## config.mk

```make
export PLATFORM = asap7
export DESIGN_NAME = barrier_unit
export DESIGN_NICKNAME = d
export VERILOG_FILES = /design/src/rtl/barrier_unit.sv
export SDC_FILE = /design/constraint.sdc
export NUM_CORES = 1
export LEC_CHECK = 0
export ABC_AREA = 1
export BUFFER_PORTS_ARGS = -buffer_cell BUFx2_ASAP7_75t_R
export CORE_MARGIN = 0.5
export CORE_UTILIZATION = 60
export CORNER = WC
export CTS_BUF_LIST = BUFx4_ASAP7_75t_R
export CTS_CLUSTER_DIAMETER = 10
export DETAILED_ROUTE_END_ITERATION = 8
export GPL_TIMING_DRIVEN = 0
export PLACE_DENSITY = 0.84
export SLEW_MARGIN = 5
export SYNTH_ARGS = -nofsm -noshare
export SYNTH_HDL_FRONTEND = slang
export SYNTH_SLANG_ARGS = --single-unit
```

## constraint.sdc

```tcl
# times in ps, capacitances in fF
create_clock -name clk -period 527 [get_ports clk]
set_input_delay 0 -clock clk [delete_from_list [all_inputs] [get_ports clk]]
set_output_delay 0 -clock clk [all_outputs]
set_load 2 [all_outputs]
```

## src/rtl/barrier_unit.sv

```systemverilog
// Hardware barrier: gathers one arrival pulse from each participating core, then
// emits a one-cycle release; stuck episodes are aborted after a programmable budget.
module barrier_unit #(
  parameter int NUM_CORES = 4,
  parameter int TIMEOUT_W = 16,
  parameter int GEN_W     = 4
) (
  input  logic                 clk,
  input  logic                 rst_n,
  input  logic [NUM_CORES-1:0] part_mask_i,
  input  logic [NUM_CORES-1:0] core_arrive_i,
  input  logic [TIMEOUT_W-1:0] timeout_limit_i,
  input  logic                 timeout_clr_i,
  output logic                 release_o,
  output logic [NUM_CORES-1:0] arrived_o,
  output logic [GEN_W-1:0]     generation_o,
  output logic                 timeout_o,
  output logic                 busy_o
);

  typedef enum logic [1:0] {IDLE, GATHER, RELEASE} state_t;

  state_t               state_q;
  logic [NUM_CORES-1:0] mask_q;
  logic [NUM_CORES-1:0] arrived_q;
  logic [TIMEOUT_W-1:0] cnt_q;
  logic [GEN_W-1:0]     gen_q;
  logic                 timeout_q;
  logic                 release_q;
  logic                 busy_q;

  logic [NUM_CORES-1:0] start_hits;
  logic [NUM_CORES-1:0] gather_hits;
  logic                 complete;
  logic                 timed_out;

  function automatic logic [TIMEOUT_W-1:0] sat_inc(input logic [TIMEOUT_W-1:0] v);
    return (&v) ? v : v + 1'b1;
  endfunction

  assign start_hits  = core_arrive_i & part_mask_i;
  assign gather_hits = core_arrive_i & mask_q;
  assign complete    = (arrived_q == mask_q);
  // Completion is checked first in the FSM, so a coincident limit never aborts.
  assign timed_out   = (state_q == GATHER) && !complete &&
                       (timeout_limit_i != '0) && (cnt_q == timeout_limit_i);

  always_ff @(posedge clk) begin
    if (!rst_n) begin
      state_q   <= IDLE;
      mask_q    <= '0;
      arrived_q <= '0;
      cnt_q     <= '0;
      gen_q     <= '0;
      timeout_q <= 1'b0;
      release_q <= 1'b0;
      busy_q    <= 1'b0;
    end else begin
      if (timed_out) begin
        timeout_q <= 1'b1;
      end else if (timeout_clr_i) begin
        timeout_q <= 1'b0;
      end

      case (state_q)
        IDLE: begin
          if (|start_hits) begin
            mask_q    <= part_mask_i;
            arrived_q <= start_hits;
            cnt_q     <= '0;
            state_q   <= GATHER;
            busy_q    <= 1'b1;
          end
        end
        GATHER: begin
          if (complete) begin
            state_q   <= RELEASE;
            release_q <= 1'b1;
          end else if (timed_out) begin
            arrived_q <= '0;
            state_q   <= IDLE;
            busy_q    <= 1'b0;
          end else begin
            arrived_q <= arrived_q | gather_hits;
            cnt_q     <= sat_inc(cnt_q);
          end
        end
        RELEASE: begin
          // Arrivals seen here are dropped; they belong to no episode.
          arrived_q <= '0;
          gen_q     <= gen_q + 1'b1;
          state_q   <= IDLE;
          release_q <= 1'b0;
          busy_q    <= 1'b0;
        end
        default: begin
          arrived_q <= '0;
          state_q   <= IDLE;
          release_q <= 1'b0;
          busy_q    <= 1'b0;
        end
      endcase
    end
  end

  assign release_o    = release_q;
  assign arrived_o    = arrived_q;
  assign generation_o = gen_q;
  assign timeout_o    = timeout_q;
  assign busy_o       = busy_q;

endmodule

```

## asap7_excerpts/config.mk

```make
# Some lines of asap7/config.mk
# The design's config.mk overrides what is set with ?=.
export DONT_USE_CELLS          = *x1p*_ASAP7* *xp*_ASAP7*
export DONT_USE_CELLS          += SDF* ICG*
export IO_PLACER_H             ?= M4
export IO_PLACER_V             ?= M5
export MIN_ROUTING_LAYER       ?= M2
export MIN_CLK_ROUTING_LAYER   ?= M4
export MAX_ROUTING_LAYER       ?= M7
```

## asap7_excerpts/tech.lef

```lef
# Some lines of asap7/lef/asap7_tech_1x_201209.lef
LAYER M1
  TYPE ROUTING ;
  DIRECTION VERTICAL ;
  PITCH 0.036 ;
  WIDTH 0.018 ;
END M1
LAYER M2
  TYPE ROUTING ;
  DIRECTION HORIZONTAL ;
  WIDTH 0.018 ;
  PITCH 0.045 0.036 ;
END M2
LAYER M3
  TYPE ROUTING ;
  DIRECTION VERTICAL ;
  PITCH 0.036 ;
  WIDTH 0.018 ;
END M3
LAYER M4
  TYPE ROUTING ;
  DIRECTION HORIZONTAL ;
  PITCH 0.048 ;
  WIDTH 0.024 ;
END M4
LAYER M5
  TYPE ROUTING ;
  DIRECTION VERTICAL ;
  PITCH 0.048 ;
  WIDTH 0.024 ;
END M5
LAYER M6
  TYPE ROUTING ;
  DIRECTION HORIZONTAL ;
  PITCH 0.064 ;
  WIDTH 0.032 ;
END M6
LAYER M7
  TYPE ROUTING ;
  DIRECTION VERTICAL ;
  PITCH 0.064 ;
  WIDTH 0.032 ;
  TYPE ROUTING ;
  DIRECTION VERTICAL ;
END M7
# Some lines of asap7/lef/asap7sc7p5t_28_R_1x_220121a.lef
SITE asap7sc7p5t
  CLASS CORE ;
  SIZE 0.054 BY 0.270 ;
END asap7sc7p5t
```

## asap7_excerpts/setRC.tcl

```tcl
# Some lines of asap7/setRC.tcl
# kohm/um and fF/um, for estimates until the routed wires are extracted.
set_layer_rc -layer M2 -resistance 4.62311E-02 -capacitance 1.84542E-01
set_layer_rc -layer M3 -resistance 3.63251E-02 -capacitance 1.53955E-01
set_layer_rc -layer M4 -resistance 2.03083E-02 -capacitance 1.89434E-01
set_layer_rc -layer M5 -resistance 1.93005E-02 -capacitance 1.71593E-01
set_layer_rc -layer M6 -resistance 1.18619E-02 -capacitance 1.76146E-01
set_layer_rc -layer M7 -resistance 1.25311E-02 -capacitance 1.47030E-01
set_wire_rc -signal -resistance 3.23151E-02 -capacitance 1.73323E-01
set_wire_rc -clock -resistance 5.13971E-02 -capacitance 1.44549E-01
```

## asap7_excerpts/cells.lib

```liberty
/* Excerpt of the cell library that the flow read, with its values unchanged. Cells: for some kinds
   of gate, the type with the most total area after synthesis of the first run. It also covers part
   of the worst setup path after synthesis of the first run. Delay tables are given for some arcs of
   that path, cut to the rows and columns near its slews and loads. Further tables are examples,
   with their first few index points only. Units and nominal conditions, the same in each file, are
   given once. Other cells, attributes and tables are omitted. */
/* asap7/lib/NLDM/asap7sc7p5t_AO_RVT_SS_nldm_211120.lib.gz */
library (asap7sc7p5t_AO_RVT_SS_nldm_211120) {
  delay_model : table_lookup;
  capacitive_load_unit (1,ff);
  leakage_power_unit : "1pW";
  time_unit : "1ps";
  voltage_unit : "1V";
  nom_temperature : 100;
  nom_voltage : 0.63;
  operating_conditions (PVT_0P63V_100C) {
    process : 1;
    temperature : 100;
    voltage : 0.63;
  }
  cell (AOI21x1_ASAP7_75t_R) {
    area : 0.11664;
    leakage_power () {
      value : 1808.77;
    }
    pin (Y) {
      direction : output;
      function : "(!A1 * !B) + (!A2 * !B)";
    }
    pin (A1) {
      direction : input;
      capacitance : 1.02945;
    }
    pin (A2) {
      direction : input;
      capacitance : 0.885352;
    }
    pin (B) {
      direction : input;
      capacitance : 1.06635;
    }
  }
}
/* asap7/lib/NLDM/asap7sc7p5t_INVBUF_RVT_SS_nldm_220122.lib.gz */
library (asap7sc7p5t_INVBUF_RVT_SS_nldm_211120) {
  lu_table_template (delay_template_7x7_x1) {
    variable_1 : input_net_transition;
    variable_2 : total_output_net_capacitance;
  }
  cell (BUFx12f_ASAP7_75t_R) {
    area : 0.26244;
    pin (Y) {
      direction : output;
      function : "A";
      timing () {
        related_pin : "A";
        timing_sense : positive_unate;
        timing_type : combinational;
        cell_rise (delay_template_7x7_x1) {
          index_1 ("20, 40, 80, 160");
          index_2 ("5.76, 11.52, 23.04");
          values ( \
            "26.4584, 30.3715, 37.3318", \
            "32.95, 36.8993, 43.8158", \
            "42.113, 46.1799, 53.2984", \
            "54.9534, 59.3618, 66.6964" \
          );
        }
      }
    }
    pin (A) {
      direction : input;
      capacitance : 2.17579;
    }
  }
  cell (INVx1_ASAP7_75t_R) {
    area : 0.04374;
    pin (Y) {
      direction : output;
      function : "!A";
      timing () {
        related_pin : "A";
        timing_sense : negative_unate;
        timing_type : combinational;
        cell_fall (delay_template_7x7_x1) {
          index_1 ("20, 40, 80");
          index_2 ("1.44, 2.88");
          values ( \
            "17.2632, 24.2587", \
            "23.5335, 31.9242", \
            "32.2549, 44.0278" \
          );
        }
      }
    }
    pin (A) {
      direction : input;
      capacitance : 0.578766;
    }
  }
}
/* asap7/lib/NLDM/asap7sc7p5t_SEQ_RVT_SS_nldm_220123.lib */
library (asap7sc7p5t_SEQ_RVT_SS_nldm_220123) {
  lu_table_template (delay_template_7x7) {
    variable_1 : input_net_transition;
    variable_2 : total_output_net_capacitance;
  }
  power_lut_template (passive_power_template_7x1) {
    variable_1 : input_transition_time;
  }
  cell (DFFHQNx1_ASAP7_75t_R) {
    area : 0.2916;
    leakage_power () {
      value : 3148.24;
    }
    pin (QN) {
      direction : output;
      function : "IQN";
      timing () {
        related_pin : "CLK";
        timing_sense : non_unate;
        timing_type : rising_edge;
        cell_rise (delay_template_7x7) {
          index_1 ("5, 10");
          index_2 ("1.44, 2.88, 5.76, 11.52");
          values ( \
            "76.5347, 89.0468, 110.158, 148.157", \
            "78.3365, 90.8545, 111.962, 149.964" \
          );
        }
      }
    }
    pin (CLK) {
      direction : input;
      capacitance : 0.446638;
      internal_power () {
        when : "(!D * !QN)";
        fall_power (passive_power_template_7x1) {
          index_1 ("5, 10, 20");
          values ( \
            "0.451302, 0.449199, 0.445102" \
          );
        }
      }
    }
    pin (D) {
      direction : input;
      capacitance : 0.524726;
    }
    ff (IQN,IQNN) {
      clocked_on : "CLK";
      next_state : "!D";
    }
  }
}
/* asap7/lib/NLDM/asap7sc7p5t_SIMPLE_RVT_SS_nldm_211120.lib.gz */
library (asap7sc7p5t_SIMPLE_RVT_SS_nldm_211120) {
  lu_table_template (delay_template_7x7_x1) {
    variable_1 : input_net_transition;
    variable_2 : total_output_net_capacitance;
  }
  cell (NAND2x1_ASAP7_75t_R) {
    area : 0.08748;
    leakage_power () {
      value : 1019.9;
    }
    pin (Y) {
      direction : output;
      function : "(!A) + (!B)";
    }
    pin (A) {
      direction : input;
      capacitance : 0.924899;
    }
    pin (B) {
      direction : input;
      capacitance : 0.924444;
    }
  }
  cell (NAND3x1_ASAP7_75t_R) {
    area : 0.16038;
    pin (Y) {
      direction : output;
      function : "(!A) + (!B) + (!C)";
      timing () {
        related_pin : "B";
        timing_sense : negative_unate;
        timing_type : combinational;
        cell_rise (delay_template_7x7_x1) {
          index_1 ("20, 40, 80");
          index_2 ("1.44, 2.88");
          values ( \
            "27.6863, 37.286", \
            "35.0387, 44.4757", \
            "47.2895, 58.9992" \
          );
        }
      }
    }
    pin (A) {
      direction : input;
      capacitance : 1.2053;
    }
    pin (B) {
      direction : input;
      capacitance : 1.17111;
    }
    pin (C) {
      direction : input;
      capacitance : 1.11928;
    }
  }
  cell (NOR2x1_ASAP7_75t_R) {
    area : 0.08748;
    leakage_power () {
      value : 1352.53;
    }
    pin (Y) {
      direction : output;
      function : "(!A * !B)";
      timing () {
        related_pin : "B";
        timing_sense : negative_unate;
        timing_type : combinational;
        cell_fall (delay_template_7x7_x1) {
          index_1 ("20, 40, 80, 160");
          index_2 ("0.72, 1.44");
          values ( \
            "15.4593, 19.281", \
            "20.5977, 25.8017", \
            "27.8939, 35.2207", \
            "38.4387, 48.4326" \
          );
        }
      }
    }
    pin (A) {
      direction : input;
      capacitance : 0.940205;
    }
    pin (B) {
      direction : input;
      capacitance : 0.955654;
    }
  }
}
```

# Word-level counts from Yosys, hierarchy flattened

Index checks and enable logic that the tools add are counted.
W data, S select, Z words.

Eq/ne operators: 11
Bitwise operators: 4
Reductions and logical operators: 16
Add/sub/neg operators: 2
Mux-type cells: 21

Operator list:

| operator                | number |
|---|---|
| $mux W16                | 4 |
| $pmux W16 S2            | 1 |
| $add A16 B1 Y16 const B | 1 |
| $eq A16 B16 Y1          | 1 |
| $reduce_and A16 Y1      | 1 |
| $reduce_bool A16 Y1     | 1 |
| $mux W4                 | 3 |
| $ne A2 B2 Y1 const B    | 6 |
| $and A4 B4 Y4           | 2 |
| $pmux W4 S2             | 1 |
| $reduce_and A2 Y1       | 4 |
| $mux W1                 | 6 |
| $mux W2                 | 3 |
| $reduce_and A5 Y1       | 1 |
| $add A4 B1 Y4 const B   | 1 |
| $eq A4 B4 Y1            | 1 |
| $or A4 B4 Y4            | 1 |
| $pmux W1 S2             | 2 |
| $pmux W2 S2             | 1 |
| $reduce_bool A2 Y1      | 2 |
| $reduce_or A4 Y1        | 1 |
| $logic_and A1 B1 Y1     | 3 |
| $ne A3 B3 Y1 const B    | 1 |
| $reduce_and A3 Y1       | 1 |
| 5 further kinds         | 5 |

Logic and storage cells: 62
Output and inout port bits: 11
Register bits after elaboration: 33
Bits of input ports: 27

# Depth between registers and ports, before layout

Gate-level depths: netlist of the first run.

Depth in word-level cells: 8
Mapped depth: 11
Depth with buffers taken out: 10

# Worst setup path before layout of the first run

OpenSTA, ideal clock, no wires.

Path type: flip-flop to flip-flop
Start point: register cnt_q[1]
End point: register cnt_q[11]
Data required time: 497.0 ps
Library setup time: 30.0 ps
Clock period less this slack: 486.6 ps
Stages on the path, launching flop included: 12
Buffers on the path: 2
Data arrival time: 456.6 ps
Path slack: 40.4 ps
Path through: DFFHQNx1 -> NOR2x2 -> NAND3x1 -> NOR2x1 -> NAND2x1 -> INVx1 -> AND3x1 -> BUFx6f -> NOR2x2 -> BUFx12f -> NAND2x1 -> AOI21x1

Word-level cells in the longest chain between the ends: 5
Elaborated cells on any way between the ends: 11
Those cells by class: 1 x add/sub; 3 x eq/ne; 4 x mux; 3 x reduce/logical

Ends and longest elaborated chain:

| what                   | line | RTL |
|---|---|---|
| start, declared        | 26   | `logic [TIMEOUT_W-1:0] cnt_q;` |
| start signal, assigned | 85   | `cnt_q <= sat_inc(cnt_q);` |
| $add A16 B1 Y16        | 38   | `return (&v) ? v : v + 1'b1;` |
| $mux W16               | 38   |  |
| $mux W16               | 79   | `end else if (timed_out) begin` |
| $mux W16               | 76   | `if (complete) begin` |
| $pmux W16 S2           | 65   | `case (state_q)` |

Several ways; a longest one is shown, not always the timed one. The select of a mux whose other input is x is not followed.
A chain may end at the register's enable or synchronous reset.

# Worst setup path in the final report of the first run

Start point: register cnt_q[2]
End point: register cnt_q[8]

Same word-level chain as after synthesis.

# Use of the excerpt's cells after synthesis of the first run

Instances and area:

| library cell                  | number | area of all instances (µm²) |
|---|---|---|
| DFFHQNx1                      | 33     | 9.623 |
| NAND2x1                       | 51     | 4.461 |
| NOR2x1                        | 46     | 4.024 |
| AOI21x1                       | 27     | 3.149 |
| INVx1                         | 46     | 2.012 |
| NAND3x1                       | 6      | 0.962 |
| BUFx12f                       | 3      | 0.787 |
| types not in the excerpt (18) | 111    | 12.889 |
| total                         | 323    | 37.908 |

# Slew, load and delay along the worst setup path after synthesis of the first run

OpenSTA, ideal clock, no wires.

Path type: flip-flop to flip-flop
Launch clock arrival: 0.0 ps

Arcs:

| library cell | pins    | transitions | slew at the input (ps) | output load (fF) | arc delay (ps) | arrival at the output (ps) |
|---|---|---|---|---|---|---|
| DFFHQNx1     | CLK->QN | rise->rise  | 0.0                    | 4.32             | 97.8           | 97.8 |
| NOR2x2       | B->Y    | rise->fall  | 78.0                   | 5.45             | 44.7           | 142.5 |
| NAND3x1      | B->Y    | fall->rise  | 48.0                   | 2.69             | 46.1           | 188.6 |
| NOR2x1       | B->Y    | rise->fall  | 61.4                   | 1.41             | 30.5           | 219.2 |
| NAND2x1      | B->Y    | fall->rise  | 29.9                   | 2.46             | 32.7           | 251.9 |
| INVx1        | A->Y    | rise->fall  | 47.6                   | 1.56             | 26.0           | 277.8 |
| AND3x1       | A->Y    | fall->fall  | 27.2                   | 1.12             | 29.9           | 307.8 |
| BUFx6f       | A->Y    | fall->fall  | 16.7                   | 8.51             | 33.7           | 341.5 |
| NOR2x2       | A->Y    | fall->rise  | 21.5                   | 7.72             | 38.9           | 380.4 |
| BUFx12f      | A->Y    | rise->rise  | 77.8                   | 10.23            | 44.8           | 425.1 |
| NAND2x1      | B->Y    | rise->fall  | 21.8                   | 0.88             | 14.9           | 440.0 |
| AOI21x1      | A2->Y   | fall->rise  | 16.3                   | 0.52             | 16.6           | 456.6 |

Data arrival time: 456.6 ps
Data required time: 497.0 ps
Path slack: 40.4 ps

==> metrics.md, run 1 <==
| Metric | Value |
|---|---|
| Result of the run | `finished clean` |
| Post-DRT Antenna Nets | `0` |
| Critical path class | `reg2reg` |
| Ratio of cells with drive above 1 in the final layout | `0.355` |
| Max VDD drop | `1630 uV` |
| Distinct cells, synth | `25` |
| Die Wd | `8.95 um` |
| TritonCTS Buffers | `5` |
| Final Power | `0.188 mW` |
| Initial DRC Count | `10` |
| Final GP Congestion | `0.553` |
| Maxcap violations | `0` |
| Syn Area/Cell | `0.117 um2` |
| Worst-margin pin slew | `100 ps` |
| Worst EP arrival | `561 ps` |
| Power per cell area | `4140 nW/um2` |
| Clock sinks | `33` |
| Total Wirelength | `642 um` |
| Synthesis Warnings | `1` |
| Worst hold path type | `in2reg` |
| Syn nets | `350` |
| CP Launch Type | `register` |
| Vias in the first global route | `2624` |
| Row count | `29` |
| Cell count after synthesis | `323` |
| IO buf count | `37` |
| Main combinational cell family by area after synthesis | `simple AND/OR/NAND/NOR gates` |
| CTS root buffer | `BUFx4` |
| HPWL Detailed | `477 um` |
| Post-route DRC | `0` |
| Die height | `8.95 um` |
| Data required time at the worst endpoint | `587 ps` |
| Register area share after synthesis | `0.254` |
| Slew Limit Fails | `0` |
| First-pass GRT wire length | `1.09 mm` |
| Lkg Pwr | `539 nW` |
| First-pass detailed-route iteration total | `3` |
| CTS Buffer Depth | `2` |
| Synth Register Bits | `33` |
| I/O pin total | `38` |
| Nets | `423` |
| Fin crit share | `0.951` |
| Die area | `80.1 um2` |
| Pin count of the biggest net entering global routing | `13` |
| RSZ-0062 raised after global routing | `false` |
| Initial Util | `0.614` |
| H-Tree Depth | `2` |
| Layout area overhead | `19.8%` |
| Total grt overflow | `0` |
| Routed length per instance | `1.41 um` |
| Critical-path maximum fanout | `10` |
| Worst slew margin | `0.687` |
| Area of the mapped netlist | `37.9 um2` |
| Clk_skew | `4.76 ps` |
| Adder-Cell Fraction of Synth Area | `0` |
| Setup ws final | `25.7 ps` |
| Post-synthesis xor/xnor area fraction | `0.106` |
| Drt via density | `6.04` |
| CP Cell Sequence | `NOR2x1 > NAND3x2 > NOR2x1 > NAND2x1 > INVx1 > AND3x1 > BUFx6f > NOR2x2 > BUFx12f > NAND2x1 > AOI21x1` |
| CP max stage cell | `DFFHQNx1` |
| CTS tree | `built` |
| # setup viols final | `0` |
| Endpoints failing hold | `0` |
| Simple-Gate Fraction of Synth Area | `0.322` |
| Via count | `2748` |
| CP Capture Type | `register` |
| Tmin final | `501 ps` |
| FMAX | `1990 MHz` |
| Skew-Pair Late Insertion Delay | `80 ps` |
| Total track usage | `0.107` |
| CP max stage delay | `99 ps` |
| Number of diodes | `0` |
| Reg clk slew, reported paths | `35 ps` |
| Compound-Gate Fraction of Synth Area | `0.215` |
| Core box area | `61.7 um2` |
| Post-place setup slack | `-5.29 ps` |
[report_power, final]
group          switching, mW  internal (mW)  leakage (nW)
sequential           0.00400         0.0659          86.1
clock                 0.0223         0.0157          12.5
combinational         0.0436         0.0358           440
[critical path: cells and delay by family, from the launching register on]
kind | cells | cell delay [ps]
AO/OA/AOI/OAI | 1 | 18
buffers and inverters | 3 | 111
AND/OR/NAND/NOR | 7 | 248
flip-flops | 1 | 99
[registers in the layout, indices dropped and copies added (netlist names)]
register,flops
arrived_o,4
busy_o,1
cnt_q,16
generation_o,4
mask_q,4
release_o,1
state_q,2
timeout_o,1
[routing by layer]
layer	track usage	vias up	wire length [um]
M4	0.0263	29	45
M7	0	-	0
M5	0.0291	0	16
M2	0.254	1452	264
M6	0	0	0
M3	0.211	111	315
M1	-	1156	-
[final cells by class]
class                   instances  area (um2)
flip-flops and latches         33        9.62
plain buffers                  13        1.75
clock buffers                   5       0.510
repair buffers                 66        4.90
inverters                      48        2.16
well taps                      58        1.69
multi-input cells             229        24.5
fillers                       329        16.3
clock inverters                 3       0.262
[logic make-up after synthesis]
family          count (synthesis)
simple gates                  130
buf+inv                        61
flops                          33
compound gates                 74
xor+xnor                       25
[per-stage QoR]
step | hold slack, ps | instance area, um2 | std cells | TNS (ps) | utilization
after global routing | 6.64 | 45.4 | 455 | 0 | 0.735
after global placement | 50.2 | 42.3 | 418 | -19.2 | 0.685
after detailed placement | 50.3 | 42.3 | 418 | -38.3 | 0.685
after CTS | 6.04 | 44.8 | 449 | 0 | 0.726
after floorplan | 25.5 | 37.9 | 323 | 0 | -
final | 7.14 | 45.4 | 455 | 0 | 0.735
[synthesized netlist by cell type, drive strengths merged]
| master | number | area, um2 |
|---|---|---|
| AO21 | 11 | 0.962 |
| AOI21 | 27 | 3.15 |
| NAND3 | 6 | 0.962 |
| OA21 | 10 | 1.02 |
| XNOR2 | 8 | 1.28 |
| NOR2 | 49 | 4.46 |
| OR3 | 3 | 0.262 |
| XOR2 | 17 | 2.73 |
| NAND2 | 54 | 4.90 |
| OA211 | 5 | 0.583 |
| AND2 | 5 | 0.437 |
| DFFHQN | 33 | 9.62 |
| AND3 | 10 | 0.875 |
| OAI21 | 21 | 2.45 |
| INV | 48 | 2.16 |
| AND4 | 3 | 0.306 |
| BUF | 13 | 1.75 |
[final timing paths]
kind                          from      endpoint  slack [ps]  cells past startpoint
setup / recovery          cnt_q[2]      cnt_q[8]          26                     11
hold / removal    core_arrive_i[0]  arrived_o[0]           7                      6
setup reg to reg          cnt_q[2]      cnt_q[8]          26                     11
hold reg to reg             busy_o        busy_o          95                      3
[timing repair]
| action | CTS | global route |
|---|---|---|
| hold buffers | 19 | 0 |
| endpoints found under the setup margin | 10 | 10 |
| hold endpoints to repair | 13 | 0 |
| setup buffers | 4 | 6 |
| resized for setup | 0 | 1 |
| pin swaps | 1 | 2 |
[cells in the final DEF, fill, tap and decap left out, types with 3 or more instances in the layout]
cell       n
XNOR2x2    8
INVx4      4
BUFx4      5
AND3x1    10
OAI21x1   21
BUFx6f     3
OR3x1      3
NOR2x1    46
AND2x2     5
NAND3x1    5
OA21x2    10
AOI21x1   27
INVx1     46
BUFx12f    3
AO21x1    11
OA211x2    5
NOR2x2     3
DFFHQNx1  33
NAND2x1   51
AND4x1     3
NAND2x2    3
XOR2x2    17
BUFx2     70
Power figures use the tool's default switching activity.
==> run 2: changes to the inputs <==
--- a/config.mk
+++ b/config.mk
@@ -7,6 +7,7 @@
 export LEC_CHECK = 0
 export ABC_AREA = 1
 export BUFFER_PORTS_ARGS = -buffer_cell BUFx2_ASAP7_75t_R
+export CORE_ASPECT_RATIO = 0.6
 export CORE_MARGIN = 0.5
 export CORE_UTILIZATION = 60
 export CORNER = WC
==> run 2 against run 1 <==
Clock power shrank 2%. Sequential share of layout area increased by 0.35 points. Via count up 2.9%. Hold slack improved by 0.11 ps. Global-route usage up 0.36 points. Die area up 0.66%. Critical path depth unchanged. Worst setup slack better by 6.0 ps. Clock skew is 1.7 ps higher. Sequential power hardly changed. Cell count decreased by 4.0%. Non-clock buffer count decreased by 4.
==> metrics.md, run 2 (synthesis results as in run 1) <==
| Metric | Value |
|---|---|
| Core box area | `60.6 um2 (-1.8%)` |
| Critical-path maximum fanout | `10 (unchanged)` |
| Routed length per instance | `1.54 um (+9.1%)` |
| Final instance area | `44.7 um2 (-1.6%)` |
| Worst EP arrival | `570 ps (+9 ps)` |
| CP Capture Type | `register` |
| FMAX | `2020 MHz (+1.2%)` |
| DR WL M4 | `61 um (+36%)` |
| H-Tree Depth | `2 (unchanged)` |
| Clk_skew | `6.41 ps (+1.66 ps)` |
| Post-place setup slack | `-6.05 ps (-0.760 ps)` |
| Tmin final | `495 ps (-6.01 ps)` |
| # setup viols final | `0 (unchanged)` |
| Maxcap violations | `0 (unchanged)` |
| Die Wd | `11.3 um (+26%)` |
| Total Wirelength | `673 um (+4.8%)` |
| Hold EP | `arrived_o[0]` |
| Reg-to-reg endpoint | `cnt_q[9]` |
| HPWL Detailed | `510 um (+6.9%)` |
| Max FFs per register | `16 (unchanged)` |
| Largest Register | `cnt_q` |
| Clock sinks | `33 (unchanged)` |
| Nets | `419 (-0.95%)` |
| TritonCTS Buffers | `5 (unchanged)` |
| Endpoints failing hold | `0 (unchanged)` |
| First-pass GRT wire length | `1.12 mm (+2.2%)` |
| Ratio of cells with drive above 1 in the final layout | `0.349 (-0.00656)` |
| Initial Util | `0.625 (+0.0112)` |
| Final core utilization | `0.737 (+0.00118)` |
| CTS root buffer | `BUFx4` |
| CTS Buffer Depth | `2 (unchanged)` |
| Initial DRC Count | `68 (+58)` |
| Reg clk slew, reported paths | `36 ps (about the same)` |
| I/O pin total | `38 (unchanged)` |
| Slew Limit Fails | `0 (unchanged)` |
| Total grt overflow | `0 (unchanged)` |
| First-pass detailed-route iteration total | `2 (-1)` |
| Max VDD drop | `1990 uV (+22%)` |
| Commonest non-fill, non-tap cell in the layout | `BUFx2` |
| CTS tree | `built` |
| Placed Cells | `404 (-3.3%)` |
| Number of diodes | `0 (unchanged)` |
| Final Power | `0.187 mW (-0.71%)` |
| Wl on M2 | `294 um (+11%)` |
| Row count | `22 (-24%)` |
| Setup ws final | `31.7 ps (+6.01 ps)` |
| M3 wire len | `303 um (-3.8%)` |
| Pin count of the biggest net entering global routing | `12 (-1)` |
| Worst hold path type | `in2reg` |
| Via count | `2829 (+2.9%)` |
| Reg2reg path depth | `11 (unchanged)` |
| Hold-critical path depth | `6 (unchanged)` |
| Data required time at the worst endpoint | `602 ps (+15 ps)` |
| Hold_sp | `core_arrive_i[0]` |
| Skew-Pair Late Insertion Delay | `81 ps (about the same)` |
| Critical path class | `reg2reg` |
| Die height | `7.16 um (-20%)` |
| IO buf count | `37 (unchanged)` |
| CP Launch Type | `register` |
| Lkg Pwr | `532 nW (-1.3%)` |
| Total track usage | `0.111 (+0.00356)` |
| Reg-to-Reg Start | `mask_q[2]` |
| Die area | `80.6 um2 (+0.66%)` |
| Result of the run | `finished clean` |
| Fillers | `337 (+2.4%)` |
| RSZ-0062 raised after global routing | `false` |
| Commonest non-fill, non-tap cells in the layout | `66 x BUFx2, 51 x NAND2x1, 46 x INVx1, 46 x NOR2x1, 33 x DFFHQNx1` |
| Worst slew margin | `0.489 (-0.198)` |
| Drt via density | `6.47 (+7.2%)` |
| Final GP Congestion | `0.522 (-5.6%)` |
| Layout area overhead | `17.8%` |
| Post-DRT Antenna Nets | `0 (unchanged)` |
| Worst-margin pin slew | `164 ps (+63.5 ps)` |
| Dpl cell area | `41.9 um2 (-0.97%)` |
| Fin cells | `437 (-4.0%)` |
| Post-route DRC | `0 (unchanged)` |
| R2r setup slk | `32 ps (+6 ps)` |
| Vias in the first global route | `2616 (-0.30%)` |
| Fin crit share | `0.940 (-0.0114)` |
| Power per cell area | `4180 nW/um2 (+0.94%)` |
-- run 2: changes by cell type in the layout (fill, tap and decap cells not counted) --
cell and change:
BUFx2 -4, INVx2 +1, INVx4 -2, INVx3 +1
-- run 2: per-layer routing --
layer	global-route usage	share of wire	vias up
M7	0	0	-
M6	0	0	0
M5	0.0208	0.019	0
M4	0.0250	0.091	27
M3	0.197	0.45	147
M2	0.297	0.44	1507
M1	-	-	1148
-- run 2: cell type report --
type | count | area, um2 | share of cell area
tap | 44 | 1.28 | 0.0287
clock inverter | 3 | 0.219 | 0.00490
inverter | 48 | 2.16 | 0.0483
timing repair buffer | 62 | 4.61 | 0.103
multi-input combinational | 229 | 24.5 | 0.549
clock buffer | 5 | 0.510 | 0.0114
buffer | 13 | 1.75 | 0.0392
sequential | 33 | 9.62 | 0.215
-- run 2: per-stage QoR --
step	hold slack [ps]	TNS [ps]
3_3_place_gp	50.8	-28.2
2_1_floorplan	25.5	0
3_5_place_dp	51.6	-48.9
6_report	7.25	0
4_1_cts	6.47	0
5_1_grt	7.45	0
-- run 2: critical path, stage by stage (launching register included) --
cell and delay (ps):
DFFHQNx1 101, XOR2x2 60, NOR2x1 24, NAND2x2 28, NAND2x2 19, INVx2 13, NAND2x1 17, OAI21x1 81
NOR2x2 60, BUFx12f 45, NAND2x1 20, AOI21x1 16
-- run 2: worst max-delay path by stage --
stage            startpoint        end
2_1_floorplan      cnt_q[1]  cnt_q[11]
3_3_place_gp       cnt_q[2]   cnt_q[5]
3_5_place_dp       cnt_q[1]   cnt_q[8]
4_1_cts            cnt_q[1]   cnt_q[8]
5_1_grt        arrived_o[0]   cnt_q[0]
6_report          mask_q[2]   cnt_q[9]
-- run 2: where the power goes --
part	leakage, nW	switching [mW]	internal (mW)
logic	434	0.0439	0.0350
registers	86.1	0.00403	0.0659
clock network	11.4	0.0220	0.0152
-- run 2: repair_timing --
item,4_1_cts,5_1_grt
setup buffers,5,2
resized for setup,0,1
hold endpoints to repair,13,0
hold buffers,18,0
setup endpoints to repair,10,10
pin swaps,0,1
==> run 3: changes to the inputs <==
--- a/config.mk
+++ b/config.mk
@@ -9,13 +9,13 @@
 export BUFFER_PORTS_ARGS = -buffer_cell BUFx2_ASAP7_75t_R
 export CORE_ASPECT_RATIO = 0.6
 export CORE_MARGIN = 0.5
-export CORE_UTILIZATION = 60
+export CORE_UTILIZATION = 59
 export CORNER = WC
-export CTS_BUF_LIST = BUFx4_ASAP7_75t_R
+export CTS_BUF_LIST = BUFx4_ASAP7_75t_R BUFx8_ASAP7_75t_R BUFx16f_ASAP7_75t_R
 export CTS_CLUSTER_DIAMETER = 10
 export DETAILED_ROUTE_END_ITERATION = 8
 export GPL_TIMING_DRIVEN = 0
-export PLACE_DENSITY = 0.84
+export PLACE_DENSITY = 0.83
 export SLEW_MARGIN = 5
 export SYNTH_ARGS = -nofsm -noshare
 export SYNTH_HDL_FRONTEND = slang
==> run 3 against run 2 <==
Largest cell class unchanged. Final area up 2.1%. Sequential power about the same. Largest power group unchanged. Hold slack improved by 1.0 ps. Worst setup slack worse by 17 ps. First-iteration DRC count is 41% lower. Critical path type unchanged. Critical path depth did not move. Sequential cell count did not move. Clock power increased by 28%. Count of clock-buffer cells in the layout grew 1.
==> metrics.md, run 3 (synthesis results as in run 1) <==
| Metric | Value |
|---|---|
| Result of the run | `finished clean` |
| Worst EP arrival | `573 ps (+2 ps)` |
| Endpoints failing hold | `0 (unchanged)` |
| Post-route DRC | `0 (unchanged)` |
| Layout area overhead | `20.3%` |
| Final GP Congestion | `0.526 (+0.77%)` |
| Die area | `81.8 um2 (+1.5%)` |
| Total Wirelength | `680 um (+1.0%)` |
| Max VDD drop | `3030 uV (+52%)` |
| CTS tree | `built` |
| Largest Register | `cnt_q` |
| Fin crit share | `0.972 (+0.0322)` |
| CTS Buffer Depth | `2 (unchanged)` |
| Post-DRT Antenna Nets | `0 (unchanged)` |
| Data required time at the worst endpoint | `587 ps (-15 ps)` |
| Reg-to-Reg Start | `cnt_q[1]` |
| Tmin final | `512 ps (+17.0 ps)` |
| Number of diodes | `0 (unchanged)` |
| Worst Setup SP | `cnt_q[1]` |
| CP max stage delay | `101 ps (about the same)` |
| Lkg Pwr | `557 nW (+4.7%)` |
| Final Power | `0.197 mW (+5.6%)` |
| CP max stage cell | `DFFHQNx1` |
| R2r setup slk | `15 ps (-17 ps)` |
| Routed length per instance | `1.51 um (-1.7%)` |
| Clk_skew | `4.47 ps (-1.94 ps)` |
| Commonest non-fill, non-tap cells in the layout | `79 x BUFx2, 51 x NAND2x1, 46 x INVx1, 46 x NOR2x1, 33 x DFFHQNx1` |
| Setup ws final | `14.7 ps (-17.0 ps)` |
| First-pass detailed-route iteration total | `4 (+2)` |
| DR WL M4 | `57 um (-6.6%)` |
| Clock sinks | `33 (unchanged)` |
| Initial Util | `0.622 (-0.00328)` |
| Critical path class | `reg2reg` |
| IO buf count | `37 (unchanged)` |
| Skew-Pair Late Insertion Delay | `80 ps (about the same)` |
| M3 wire len | `297 um (-2.0%)` |
| Ratio of cells with drive above 1 in the final layout | `0.365 (+0.0168)` |
| TritonCTS Buffers | `5 (unchanged)` |
| Reg2reg path depth | `11 (unchanged)` |
| Vias in the first global route | `2573 (-1.6%)` |
| Post-place setup slack | `-7.44 ps (-1.39 ps)` |
| Slew Limit Fails | `0 (unchanged)` |
| Wl on M2 | `311 um (+5.8%)` |
| Nets | `431 (+2.9%)` |
| H-Tree Depth | `2 (unchanged)` |
| First-pass GRT wire length | `1.09 mm (-2.7%)` |
| Die height | `7.21 um (+0.73%)` |
| Critical Path End | `cnt_q[5]` |
| Power per cell area | `4320 nW/um2 (+3.4%)` |
| Reg-to-reg endpoint | `cnt_q[5]` |
| Reg clk slew, reported paths | `35 ps (-2 ps)` |
| Via count | `2791 (-1.3%)` |
| # setup viols final | `0 (unchanged)` |
| Critical-path maximum fanout | `10 (unchanged)` |
| HPWL Detailed | `513 um (+0.73%)` |
| I/O pin total | `38 (unchanged)` |
| Initial DRC Count | `40 (-41%)` |
| Pin count of the biggest net entering global routing | `13 (+1)` |
| CP Cell Sequence | `NOR2x2 > NAND3x1 > NOR2x1 > NAND2x1 > INVx1 > AND3x1 > BUFx6f > NOR2x2 > BUFx12f > NAND2x1 > AOI21x1` |
| Core box area | `60.9 um2 (+0.53%)` |
| CTS root buffer | `BUFx4` |
| Total track usage | `0.108 (-0.00344)` |
| Total grt overflow | `0 (unchanged)` |
| CP Capture Type | `register` |
| Max FFs per register | `16 (unchanged)` |
| Commonest non-fill, non-tap cell in the layout | `BUFx2` |
| Die Wd | `11.3 um (+0.77%)` |
| Worst hold path type | `in2reg` |
| Row count | `22 (unchanged)` |
| Drt via density | `6.22 (-4.0%)` |
| Maxcap violations | `0 (unchanged)` |
| Worst-margin pin slew | `99.2 ps (-64.4 ps)` |
| CP Launch Type | `register` |
| Worst slew margin | `0.690 (+0.201)` |
| FMAX | `1950 MHz (-3.3%)` |
run 3: cell count changes in the layout (fill, tap and decap cells not counted), sizes merged:
cell | before | now
BUF | 80 | 93
INV | 51 | 50
run 3: layout make-up:
cell class	instances	area, um2
Fill cell	344	15.3
Tap cell	44	1.28
Clock buffer	6	0.831
Timing Repair Buffer	74	5.41
Buffer	13	1.75
Multi-Input combinational cell	229	24.4
Sequential cell	33	9.62
Inverter	48	2.16
Clock inverter	2	0.175
run 3: how the worst min path moves through the flow:
stage | cells after the start | to | start
2_1_floorplan | 2 | timeout_o | timeout_clr_i
3_3_place_gp | 3 | timeout_o | timeout_clr_i
3_5_place_dp | 3 | timeout_o | timeout_clr_i
4_1_cts | 6 | arrived_o[0] | core_arrive_i[0]
5_1_grt | 6 | arrived_o[0] | core_arrive_i[0]
6_report | 6 | arrived_o[0] | core_arrive_i[0]
run 3: critical path, delay by kind of cell, from the launching register on:
family | cells | cell delay (ps)
AO/OA/AOI/OAI | 1 | 19
AND/OR/NAND/NOR | 7 | 254
buffers and inverters | 3 | 111
flip-flops | 1 | 101
run 3: repair_timing:
item,4_1_cts,5_1_grt
setup buffers,5,13
setup endpoints to repair,10,10
gates resized for setup,0,0
hold buffers,19,0
pin swaps,0,3
hold endpoints to repair,13,0
run 3: metrics by stage:
step,cells,TNS [ps],instance area (um2),hold slack [ps],util
after global routing,449,-19.6,45.6,5.97,0.748
final,449,0,45.6,8.30,0.748
after CTS,436,0,44.7,4.16,0.733
after floorplan,323,0,37.9,25.5,-
after global placement,404,-58.3,41.9,50.5,0.687
after detailed placement,404,-55.6,41.9,50.6,0.687
run 3: metal layers:
metal / part of all wire / GRT usage / vias to the layer above
M2: 0.46 / 0.281 / 1435
M3: 0.44 / 0.192 / 152
M5: 0.021 / 0.0228 / 0
M4: 0.084 / 0.0283 / 31
M6: 0 / 0 / 0
M1: - / - / 1173
M7: 0 / 0 / -
run 3: power by group:
part / switching (mW) / total, mW / internal [mW]
Sequential: 0.00414 / 0.0701 / 0.0659
Clock: 0.0225 / 0.0475 / 0.0250
Combinational: 0.0438 / 0.0793 / 0.0351
Total: 0.0704 / 0.197 / 0.126
